[config.mk]
export PLATFORM = asap7
export DESIGN_NAME = uart_rx_core
export DESIGN_NICKNAME = d
export VERILOG_FILES = /design/src/rtl/uart_rx_core.sv
export SDC_FILE = /design/constraint.sdc
export NUM_CORES = 1
export LEC_CHECK = 0
export BUFFER_PORTS_ARGS = -buffer_cell BUFx2_ASAP7_75t_R
export CAP_MARGIN = 15
export CORE_ASPECT_RATIO = 1.4
export CORE_MARGIN = 1
export CORE_UTILIZATION = 58
export CORNER = BC
export CTS_BUF_LIST = BUFx4_ASAP7_75t_R BUFx8_ASAP7_75t_R BUFx16f_ASAP7_75t_R
export CTS_CLUSTER_SIZE = 12
export DETAILED_ROUTE_END_ITERATION = 10
export PLACE_DENSITY_LB_ADDON = 0.15
export SYNTH_ARGS = -nofsm -noshare
export SYNTH_HDL_FRONTEND = slang
export SYNTH_SLANG_ARGS = --single-unit
export TNS_END_PERCENT = 20
[constraint.sdc]
# times in ps, capacitances in fF
create_clock -name clk -period 250 [get_ports clk]
set_input_delay 12.5 -clock clk [delete_from_list [all_inputs] [get_ports clk]]
set_output_delay 12.5 -clock clk [all_outputs]
set_load 0.5 [all_outputs]
[src/rtl/uart_rx_core.sv]
// UART receiver core: 2-flop synchroniser, 3-sample majority vote, 8N1 deserialiser with valid/ready hold.
// Optional parity bit (even/odd via PARITY_ODD) and parity_err output when UART_RX_PARITY_EN is defined.
module uart_rx_core #(
   parameter int SAMPLE_RATE = 24,
   parameter int MID_TICK    = SAMPLE_RATE / 2
`ifdef UART_RX_PARITY_EN
   ,
   parameter int PARITY_ODD  = 0
`endif
) (
   input  logic       clk,
   input  logic       rstb,
   input  logic       rx_clk_en,
   input  logic       rxd,
   output logic [7:0] rx_data,
   output logic       rx_valid,
   input  logic       rx_ready,
   output logic       frame_err,
   output logic       rx_overrun,
   output logic       rx_busy
`ifdef UART_RX_PARITY_EN
   ,
   output logic       parity_err
`endif
);

   localparam int TW = $clog2(SAMPLE_RATE);

   // tcnt holds the index of the most recent tick, so a tick with tcnt_q == k is tick k+1.
   localparam logic [TW-1:0] LAST_T   = TW'(SAMPLE_RATE - 1);
   localparam logic [TW-1:0] CAP_A_T  = TW'(MID_TICK - 2);
   localparam logic [TW-1:0] CAP_B_T  = TW'(MID_TICK - 1);
   localparam logic [TW-1:0] DECIDE_T = TW'(MID_TICK);

`ifdef UART_RX_PARITY_EN
   typedef enum logic [2:0] {
      S_IDLE, S_START, S_DATA, S_PARITY, S_STOP, S_WAIT_IDLE
   } state_t;
`else
   typedef enum logic [2:0] {
      S_IDLE, S_START, S_DATA, S_STOP, S_WAIT_IDLE
   } state_t;
`endif

   function automatic logic maj3(input logic a, input logic b, input logic c);
      return (a & b) | (a & c) | (b & c);
   endfunction

   state_t          state_q, state_d;
   logic            sync1_q, sync2_q;
   logic            rxs;
   logic [TW-1:0]   tcnt_q, tcnt_d;
   logic [2:0]      bcnt_q, bcnt_d;
   logic [7:0]      shreg_q, shreg_d;
   logic            va_q, va_d;
   logic            vb_q, vb_d;
   logic [7:0]      rx_data_q, rx_data_d;
   logic            rx_valid_q, rx_valid_d;
   logic            frame_err_q, frame_err_d;
   logic            overrun_q, overrun_d;
   logic            decide;
   logic            vote;
   logic            byte_ok;
`ifdef UART_RX_PARITY_EN
   logic            par_bit_q, par_bit_d;
   logic            parity_err_q, parity_err_d;

   function automatic logic parity_good(input logic [7:0] d, input logic p);
      return ((^d) ^ p) == PARITY_ODD[0];
   endfunction
`endif

   assign rxs    = sync2_q;
   assign decide = rx_clk_en && (tcnt_q == DECIDE_T);
   assign vote   = maj3(va_q, vb_q, rxs);

`ifdef UART_RX_PARITY_EN
   assign byte_ok = parity_good(shreg_q, par_bit_q);
`else
   assign byte_ok = 1'b1;
`endif

   always_comb begin
      state_d     = state_q;
      tcnt_d      = tcnt_q;
      bcnt_d      = bcnt_q;
      shreg_d     = shreg_q;
      va_d        = va_q;
      vb_d        = vb_q;
      rx_data_d   = rx_data_q;
      rx_valid_d  = (rx_valid_q && rx_ready) ? 1'b0 : rx_valid_q;
      frame_err_d = 1'b0;
      overrun_d   = 1'b0;
`ifdef UART_RX_PARITY_EN
      par_bit_d    = par_bit_q;
      parity_err_d = 1'b0;
`endif

      if (rx_clk_en) begin
         tcnt_d = (tcnt_q == LAST_T) ? '0 : tcnt_q + 1'b1;
         if (tcnt_q == CAP_A_T) va_d = rxs;
         if (tcnt_q == CAP_B_T) vb_d = rxs;
      end

      case (state_q)
         S_IDLE: begin
            if (rx_clk_en && !rxs) begin
               state_d = S_START;
               tcnt_d  = '0;
            end
         end
         S_START: begin
            if (decide) begin
               if (vote) begin
                  state_d = S_IDLE;
               end else begin
                  state_d = S_DATA;
                  bcnt_d  = 3'd0;
               end
            end
         end
         S_DATA: begin
            if (decide) begin
               shreg_d = {vote, shreg_q[7:1]};
               bcnt_d  = bcnt_q + 3'd1;
               if (bcnt_q == 3'd7) begin
`ifdef UART_RX_PARITY_EN
                  state_d = S_PARITY;
`else
                  state_d = S_STOP;
`endif
               end
            end
         end
`ifdef UART_RX_PARITY_EN
         S_PARITY: begin
            if (decide) begin
               par_bit_d = vote;
               state_d   = S_STOP;
            end
         end
`endif
         S_STOP: begin
            if (decide) begin
`ifdef UART_RX_PARITY_EN
               parity_err_d = !byte_ok;
`endif
               if (vote) begin
                  if (byte_ok) begin
                     // A consumer read in the same cycle frees the holding register for this byte.
                     if (!rx_valid_q || rx_ready) begin
                        rx_data_d  = shreg_q;
                        rx_valid_d = 1'b1;
                     end else begin
                        overrun_d = 1'b1;
                     end
                  end
                  state_d = S_IDLE;
               end else begin
                  frame_err_d = 1'b1;
                  state_d     = S_WAIT_IDLE;
               end
            end
         end
         S_WAIT_IDLE: begin
            if (rx_clk_en && rxs) state_d = S_IDLE;
         end
         default: state_d = S_IDLE;
      endcase
   end

   always_ff @(posedge clk or negedge rstb) begin
      if (!rstb) begin
         state_q     <= S_IDLE;
         sync1_q     <= 1'b1;
         sync2_q     <= 1'b1;
         tcnt_q      <= '0;
         bcnt_q      <= 3'd0;
         rx_data_q   <= 8'h00;
         rx_valid_q  <= 1'b0;
         frame_err_q <= 1'b0;
         overrun_q   <= 1'b0;
`ifdef UART_RX_PARITY_EN
         parity_err_q <= 1'b0;
`endif
      end else begin
         state_q     <= state_d;
         sync1_q     <= rxd;
         sync2_q     <= sync1_q;
         tcnt_q      <= tcnt_d;
         bcnt_q      <= bcnt_d;
         rx_data_q   <= rx_data_d;
         rx_valid_q  <= rx_valid_d;
         frame_err_q <= frame_err_d;
         overrun_q   <= overrun_d;
`ifdef UART_RX_PARITY_EN
         parity_err_q <= parity_err_d;
`endif
      end
   end

   // Sample and shift storage is only meaningful once a frame is under way.
   always_ff @(posedge clk) begin
      shreg_q <= shreg_d;
      va_q    <= va_d;
      vb_q    <= vb_d;
`ifdef UART_RX_PARITY_EN
      par_bit_q <= par_bit_d;
`endif
   end

   assign rx_data    = rx_data_q;
   assign rx_valid   = rx_valid_q;
   assign frame_err  = frame_err_q;
   assign rx_overrun = overrun_q;
   assign rx_busy    = (state_q != S_IDLE);
`ifdef UART_RX_PARITY_EN
   assign parity_err = parity_err_q;
`endif

endmodule

==> results.yml, run 1 <==
timing:
  fmax_mhz: 4594
  setup_ws_ps: 32.30
  min_period_over_period: 0.8708
  final-setup-viol-count: 0
  rsz0062_at_grt: "false"
  drv_slew: 0
  hold_violations: 0
  fin_setup_tns_ps: 0
  fin_crit_ps: 217.7
  tightest_slew_ps: 68.86
  slew-limit-headroom: 0.7848
  skew_ps: 2.626
synth:
  synth_area_um2: 23.77
  synth.top_cell.area_share: 0.3828
  synthTopCellsByArea: "DFFASRHQNx1 (38%), DFFHQNx1 (12%), AOI21x1 (7.9%)"
  syn_inst: 162
  synth_warnings: 1
  ys_seq_elements: 34
  netlist_top_cells_count: "INVx1 (26), DFFASRHQNx1 (24), AND2x2 (18)"
  async_flop_share: 0.7059
  ys_seq_area_frac: 0.5055
  yosys.area.top_type: "DFFASRHQNx1"
  synth_ff_type: "DFFASRHQNx1"
  yosysMostFrequentCell: "INVx1"
  syn_area_per_cell_um2: 0.1467
  synth.distinct_cells: 32
job:
  drv_cap: 0
critical_path:
  timing.critical_path.buf_inv: 1
  crit_slowest_cell: "DFFASRHQNx1"
  crit_path_max_fanout: 10
  path_cells: "NAND2x2 > OR5x1 > OR4x1 > BUFx3 > AOI21x1"
  worst_path_largest_cell_delay_ps: 61
  required_ps: 281
  cp.depth: 5
  cp-end-kind: "register"
  reg2regPathDepth: 5
  cp_data_arrival_time_ps: 249
  cp_top_family: "simple AND/OR/NAND/NOR gates"
  crit_path_start_kind: "register"
  path_class: "reg -> reg"
min_path:
  hp-class: "in -> async"
power:
  ir_worst_vdd_uv: 7440
  internal_power_mw: 0.3792
  p_leak_nw: 15.48
  pwr-share-seq: 0.500
  swShare: 0.3548
  pwr-share-clk: 0.218
  p_switching_mw: 0.2085
  power_per_cell_area_mw_per_mm2: 20700
  power_frac_comb: 0.282
clock_network:
  root_buffer: "BUFx4"
  cts_buffers: 5
  htreeDepth: 2
  cts_resized: 0
  clk_pin_slew_ps: 15
  clockBufferDepth: 2
  clock_latency_ps: 41
  clock_sink_count: 34
  postCtsSetupRepairBufs: 0
  cts_tree: "built"
global_routing:
  grtUsageTotal: 0.07469
  grt_start_max_net_pins: 23
  grt_pass1_wl_um: 653
  overflow: 0
  grt_pass1_vias: 1509
final_layout:
  diodes: 0
  fill_cells: 201
  area_growth_pct: 19.45
  fin_nets: 218
  multi_input_area_um2: 9.900
  utilization: 0.7284
  design_area_um2: 28.39
  seq_area_um2: 12.01
  drive_gt1_frac: 0.3364
route:
  m3_length_um: 220
  drt_iter0_drc: 32
  wl_m2_um: 120
  dr.pass1.iters: 2
  finalWirelength_um: 383
  wire_per_inst_um: 1.429
  drt-vias-per-instance: 5.705
  topRoutingLayerUsed: "M5"
  vias: 1529
  postRouteAntennaNets: 0
  wl_m4_um: 30
  drt_drc_violations_left: 0
outcome:
  outcome: "finished clean"
floorplanning:
  core_area_um2: 38.97
  die-height_um: 9.573
  row_count: 27
  io_pins: 17
  start_util: 0.6098
  fp.dieW_um: 7.409
  dieArea_um2: 70.93
placement:
  gp_congestion: 0.5040
  dpl.hpwl_um: 290.9
  post_dp_cell_area_um2: 26.93
  place.port_buffers: 16
  dpl_worst_slack_ps: 32.86
## registers in the layout, indices dropped and copies added, names as in the netlist, 3 cells and up
name,cells
tcnt_q,5
state_q,3
rx_data,8
bcnt_q,3
shreg_q,8
## layout make-up
type,instances,share of cell area
Sequential cell,34,0.4232
Inverter,26,0.04006
Tap cell,54,0.05547
Tie cell,24,0.03698
Multi-Input combinational cell,95,0.3487
Clock buffer,6,0.02157
Clock inverter,2,0.004109
Timing Repair Buffer,27,0.06985
## what timing repair did
action / in CTS / in global routing
hold buffers: 10 / 0
setup endpoints to repair: 0 / 0
endpoints found under the hold margin: 28 / 0
## cell families (layout without fill, tap and decap cells)
family          after synthesis  count (layout)  share of synthesized area
flops                        34              34                     0.5055
simple gates                 57              57                     0.2264
buf+inv                      32              61                    0.07607
fa+ha+maj                     1               1                   0.005521
compound gates               37              37                     0.1847
other cells                   1              24                   0.001840
## power by group through the flow
stage               Clock (mW)  Combinational, mW  Sequential [mW]
global placement             0              0.157            0.298
global route             0.135              0.173            0.297
finish                   0.128              0.166            0.294
detailed placement           0              0.161            0.299
floorplan                    0              0.165            0.277
CTS                      0.129              0.165            0.294
## worst reg2reg max path: cells and delay by family (launching register included)
kind	cells	stage delay, ps
simple gates	3	109
flops	1	61
compound gates	1	12
buf+inv	1	27
## cells in the final DEF (no fill, tap or decap), types with 4 or more instances in the layout
cell,count
AND3x1,5
NOR2x1,4
OA21x2,7
AOI21x1,16
OR3x1,5
BUFx4,6
BUFx2,26
INVx1,26
DFFHQNx1,10
NAND2x1,10
AND2x2,18
DFFASRHQNx1,24
TIEHIx1,24
## final timing paths
kind,from,to,slack [ps]
worst min-delay path,rstb,rxs,1
worst min register to register,sync1_q,rxs,33
max in group asynchronous,rstb,bcnt_q[2],200
worst max-delay path,tcnt_q[0],shreg_q[1],32
worst max register to register,tcnt_q[0],shreg_q[1],32
min in group clk,rx_ready,rx_valid,2
## routing by layer
layer  global-route usage  vias up
M4                0.02605       15
M2                 0.1353      840
M5                0.02695        0
M1                      -      611
M6                      0        0
M7                      0        -
M3                 0.1707       63
## metrics by stage
step | total power [mW] | cells | hold slack (ps)
CTS | 0.5874 | 268 | 1.154
finish | 0.5877 | 268 | 1.459
floorplan | 0.4425 | 185 | -13.29
global route | 0.6044 | 268 | 0.6844
global placement | 0.4551 | 250 | 13.62
detailed placement | 0.4599 | 250 | 13.72
(Power assumes the default switching activity.)
==> run 2: changes to the inputs <==
- CORE_UTILIZATION: 58 -> 63
- clock period: 250 -> 270 ps (I/O delays scaled with it)
==> run 2 against run 1 <==
Net effect: highest routed layer unchanged; critical endpoint is now shreg_q[5]; design area is 1.2% higher; critical path type unchanged; first-iteration DRC count is 22% higher; largest cell class unchanged; count of clock-buffer cells in the layout rose by 1.
==> results.yml, run 2 (synthesis results as in run 1) <==
outcome:
  outcome: "finished clean"
critical_path:
  path_class: "reg -> reg"
  crit_slowest_cell: "DFFASRHQNx1"
  r2r-start: "tcnt_q[0]"
  timing.critical_path.buf_inv: 1
  crit_path_start_kind: "register"
  reg2regPathDepth: 5
  cp_data_arrival_time_ps: 250
  r2r_end: "shreg_q[5]"
  rrSetupSlack_ps: 52
  path_cells: "NAND2x2 > OR5x1 > OR4x1 > BUFx3 > AOI21x1"
  crit_path_max_fanout: 10
  cp-end-kind: "register"
  cp_top_family: "simple AND/OR/NAND/NOR gates"
  worst_path_largest_cell_delay_ps: 62
  required_ps: 302
route:
  finalWirelength_um: 379
  vias: 1522
  dr.pass1.iters: 3
  wl_m4_um: 29
  wl_m2_um: 121
  postRouteAntennaNets: 0
  wire_per_inst_um: 1.419
  drt-vias-per-instance: 5.700
  drt_drc_violations_left: 0
  m3_length_um: 222
  drt_iter0_drc: 39
global_routing:
  grt_pass1_vias: 1513
  grt_pass1_wl_um: 671
  overflow: 0
  grt_start_max_net_pins: 23
  grtUsageTotal: 0.07790
clock_network:
  clockBufferDepth: 2
  root_buffer: "BUFx4"
  clock_sink_count: 34
  clk_pin_slew_ps: 16
  cts_tree: "built"
  cts_buffers: 5
  cts_resized: 0
  clock_latency_ps: 41
  htreeDepth: 2
final_layout:
  layout_common_cells: "BUFx2 (27), INVx1 (26), DFFASRHQNx1 (24), TIEHIx1 (24), AND2x2 (18)"
  diodes: 0
  drive_gt1_frac: 0.3395
  final_common_cell: "BUFx2"
  design_area_um2: 28.74
  fin_nets: 219
  area_growth_pct: 20.92
min_path:
  hold_end: "rx_valid"
  whs_path_depth: 4
  hp-start: "rx_ready"
  hp-class: "in -> reg"
power:
  power_frac_comb: 0.261
  pwr-share-clk: 0.274
  internal_power_mw: 0.3910
  p_leak_nw: 15.90
  swShare: 0.3330
  ir_worst_vdd_uv: 8794
  p_switching_mw: 0.1952
  total_power_mw: 0.5863
  power_per_cell_area_mw_per_mm2: 20400
  pwr-share-seq: 0.465
timing:
  final-setup-viol-count: 0
  drv_slew: 0
  min_period_over_period: 0.8058
  setup_ws_ps: 52.42
  fin_crit_ps: 217.6
  tightest_slew_ps: 69.77
  rsz0062_at_grt: "false"
  hold_violations: 0
  fmax_mhz: 4596
  slew-limit-headroom: 0.7820
  fin_setup_tns_ps: 0
  skew_ps: 2.422
floorplanning:
  start_util: 0.6599
  fp.dieW_um: 7.190
  io_pins: 17
  die-height_um: 9.266
  row_count: 26
  core_area_um2: 36.01
  dieArea_um2: 66.62
placement:
  gp_congestion: 0.5130
  place.port_buffers: 16
  dpl.hpwl_um: 287.9
  dpl_worst_slack_ps: 52.65
  post_dp_cell_area_um2: 26.87
job:
  drv_cap: 0
## run 2: cell count changes in the layout (fill, tap and decap cells not counted), sizes merged
cell  before  now
INV       28   27
BUF       33   35
## run 2: metal layers
layer,vias up,part of all wire,GRT usage
M1,613,-,-
M2,839,0.32,0.1505
M3,59,0.59,0.1756
M4,11,0.077,0.02487
M5,0,0.016,0.02399
M6,0,0,0
M7,-,0,0
## run 2: worst max path at each step
| stage | start | to | slack, ps | cells after the start |
|---|---|---|---|---|
| 2_1_floorplan | tcnt_q[0] | bcnt_q[0] | 63 | 7 |
| 3_3_place_gp | tcnt_q[0] | shreg_q[0] | 55 | 5 |
| 3_5_place_dp | tcnt_q[0] | shreg_q[5] | 53 | 5 |
| 4_1_cts | tcnt_q[0] | shreg_q[5] | 54 | 5 |
| 5_1_grt | tcnt_q[0] | shreg_q[5] | 49 | 5 |
| 6_report | tcnt_q[0] | shreg_q[5] | 52 | 5 |
## run 2: power by group through the flow
| stage | registers, mW | logic (mW) | clock network (mW) |
|---|---|---|---|
| finish | 0.273 | 0.153 | 0.160 |
| global route | 0.276 | 0.161 | 0.167 |
| CTS | 0.272 | 0.152 | 0.161 |
| detailed placement | 0.277 | 0.148 | 0 |
| global placement | 0.276 | 0.146 | 0 |
| floorplan | 0.257 | 0.153 | 0 |
## run 2: cell type report
class / instances / area (um2)
tie cells: 24 / 1.050
clock inverters: 1 / 0.05832
multi-input cells: 95 / 9.900
clock buffers: 7 / 1.006
inverters: 26 / 1.137
well taps: 52 / 1.516
fillers: 165 / 7.275
repair buffers: 28 / 2.056
flip-flops and latches: 34 / 12.01
## run 2: worst register-to-register path: cells and delay by family, from the launching register on
family / cells / stage delay, ps
AND/OR/NAND/NOR: 3 / 109
AO/OA/AOI/OAI: 1 / 12
buffers and inverters: 1 / 26
flip-flops: 1 / 62
## run 2: repair_timing
item | CTS | global route
setup buffers | 0 | 0
endpoints found under the hold margin | 28 | 0
hold buffers | 11 | 0
## run 2: stage by stage
step | std cells | util | hold WS (ps)
after global placement | 248 | 0.7462 | 14.67
final | 267 | 0.7980 | 4.508
after floorplan | 185 | - | -12.29
after global routing | 267 | 0.7980 | 4.207
after detailed placement | 248 | 0.7462 | 14.62
after CTS | 267 | 0.7980 | 3.816
==> run 3: changes to the inputs <==
- CORE_UTILIZATION: 63 -> 58
- clock period: 270 -> 220 ps (I/O delays scaled with it)
==> run 3 against run 2 <==
Net effect: highest routed layer unchanged; combinational power rose by 50%; via count rose by 0.13%; design area rose by 1.3%; sequential power rose by 16%.
==> results.yml, run 3 (synthesis results as in run 1) <==
outcome:
  outcome: "finished clean"
global_routing:
  use_m3: 0.1645
  overflow: 0
  grt_pass1_wl_um: 658
  use_m4: 0.02916
  grtUsageTotal: 0.07525
  busiest_layer: "M3"
  grt_pass1_vias: 1463
  grt_start_max_net_pins: 23
  grtUsagem2: 0.1473
route:
  drt_drc_violations_left: 0
  wire_per_inst_um: 1.385
  drt_iter0_drc: 34
  dr.pass1.iters: 3
  drt-vias-per-instance: 5.542
  vias: 1524
  finalWirelength_um: 381
  postRouteAntennaNets: 0
critical_path:
  cp-end-kind: "register"
  path_class: "reg -> reg"
  crit_path_max_fanout: 10
  crit_path_start_kind: "register"
  required_ps: 251
  rrSetupSlack_ps: 15
  reg2regPathDepth: 5
  r2r-start: "tcnt_q[0]"
  cp_data_arrival_time_ps: 236
  r2r_end: "shreg_q[4]"
clock_network:
  clk_pin_slew_ps: 15
  clock_latency_ps: 41
  postCtsSetupRepairBufs: 0
  clock_sink_count: 34
  htreeDepth: 2
  cts_tree: "built"
  holdBufCountCts: 11
  cts_buffers: 5
  root_buffer: "BUFx4"
  clockBufferDepth: 2
  cts_resized: 0
placement:
  dpl.hpwl_um: 291.6
  place.port_buffers: 16
  gp_congestion: 0.5195
final_layout:
  multi_input_area_um2: 9.900
  seq_area_um2: 12.01
  layout_common_cells: "BUFx2 (27), INVx1 (26), DFFASRHQNx1 (24), TIEHIx1 (24), AND2x2 (18)"
  utilization: 0.7467
  final_common_cell: "BUFx2"
  drive_gt1_frac: 0.3575
  area_growth_pct: 22.46
  fin_nets: 225
  diodes: 0
  fill_cells: 187
floorplanning:
  io_pins: 17
  start_util: 0.6098
  fp.dieW_um: 7.409
  die-height_um: 9.573
  row_count: 27
  dieArea_um2: 70.93
  core_area_um2: 38.97
timing:
  fmax_mhz: 4879
  rsz0062_at_grt: "false"
  holdWs_ps: 0.7986
  final-setup-viol-count: 0
  fin_crit_ps: 205.0
  hold_violations: 0
  fin_setup_tns_ps: 0
  min_period_over_period: 0.9317
  skew_ps: 2.492
  tightest_slew_ps: 73.25
  drv_slew: 0
  slew-limit-headroom: 0.7711
min_path:
  hp-class: "in -> reg"
  whs_path_depth: 4
  hp-start: "rx_ready"
  hold_end: "rx_valid"
job:
  drv_cap: 0
power:
  total_power_mw: 0.7088
  p_leak_nw: 16.17
  power_per_cell_area_mw_per_mm2: 24350
  ir_worst_vdd_uv: 9858
[run 3: cell types whose count changed in the layout (fill, tap and decap cells not counted), sizes merged]
cell  previous run  this run
BUF             35        41
[run 3: through the flow]
step           worst slack (ps)  instance area (um2)  std cells
6_report                  15.03                29.10        275
5_1_grt                   9.640                29.10        275
4_1_cts                   16.43                29.10        275
3_5_place_dp              14.76                27.45        256
3_3_place_gp              17.82                27.45        256
2_1_floorplan             13.36                24.77        185
[run 3: per-layer routing]
layer	up-vias	wire (um)
M1	625	-
M2	843	129
M3	45	218
M4	11	24
M5	0	9
M6	0	0
M7	-	0
[run 3: how the worst max path moves through the flow]
stage          startpoint         end  cells after the start
2_1_floorplan   tcnt_q[0]   bcnt_q[0]                      7
3_3_place_gp    tcnt_q[0]  shreg_q[4]                      5
3_5_place_dp    tcnt_q[0]  shreg_q[4]                      5
4_1_cts         tcnt_q[0]  shreg_q[4]                      5
5_1_grt         tcnt_q[4]  shreg_q[4]                      5
6_report        tcnt_q[0]  shreg_q[4]                      5
[run 3: cell type report]
cell class	count	area share
tie	24	0.03607
tap	54	0.05411
sequential	34	0.4128
clock inverter	1	0.002004
timing repair buffer	34	0.08868
multi-input combinational	95	0.3402
clock buffer	7	0.02705
inverter	26	0.03908
[run 3: power by group]
| group | switching, mW | internal (mW) |
|---|---|---|
| sequential | 0.0454 | 0.271 |
| combinational | 0.119 | 0.111 |
| clock | 0.0756 | 0.0867 |
| total | 0.240 | 0.469 |
[run 3: worst max-delay path: stages (launching register included)]
cell,delay [ps]
DFFASRHQNx1,50
NAND2x2,7
OR5x1,56
OR4x1,44
BUFx3,26
AOI21x1,11
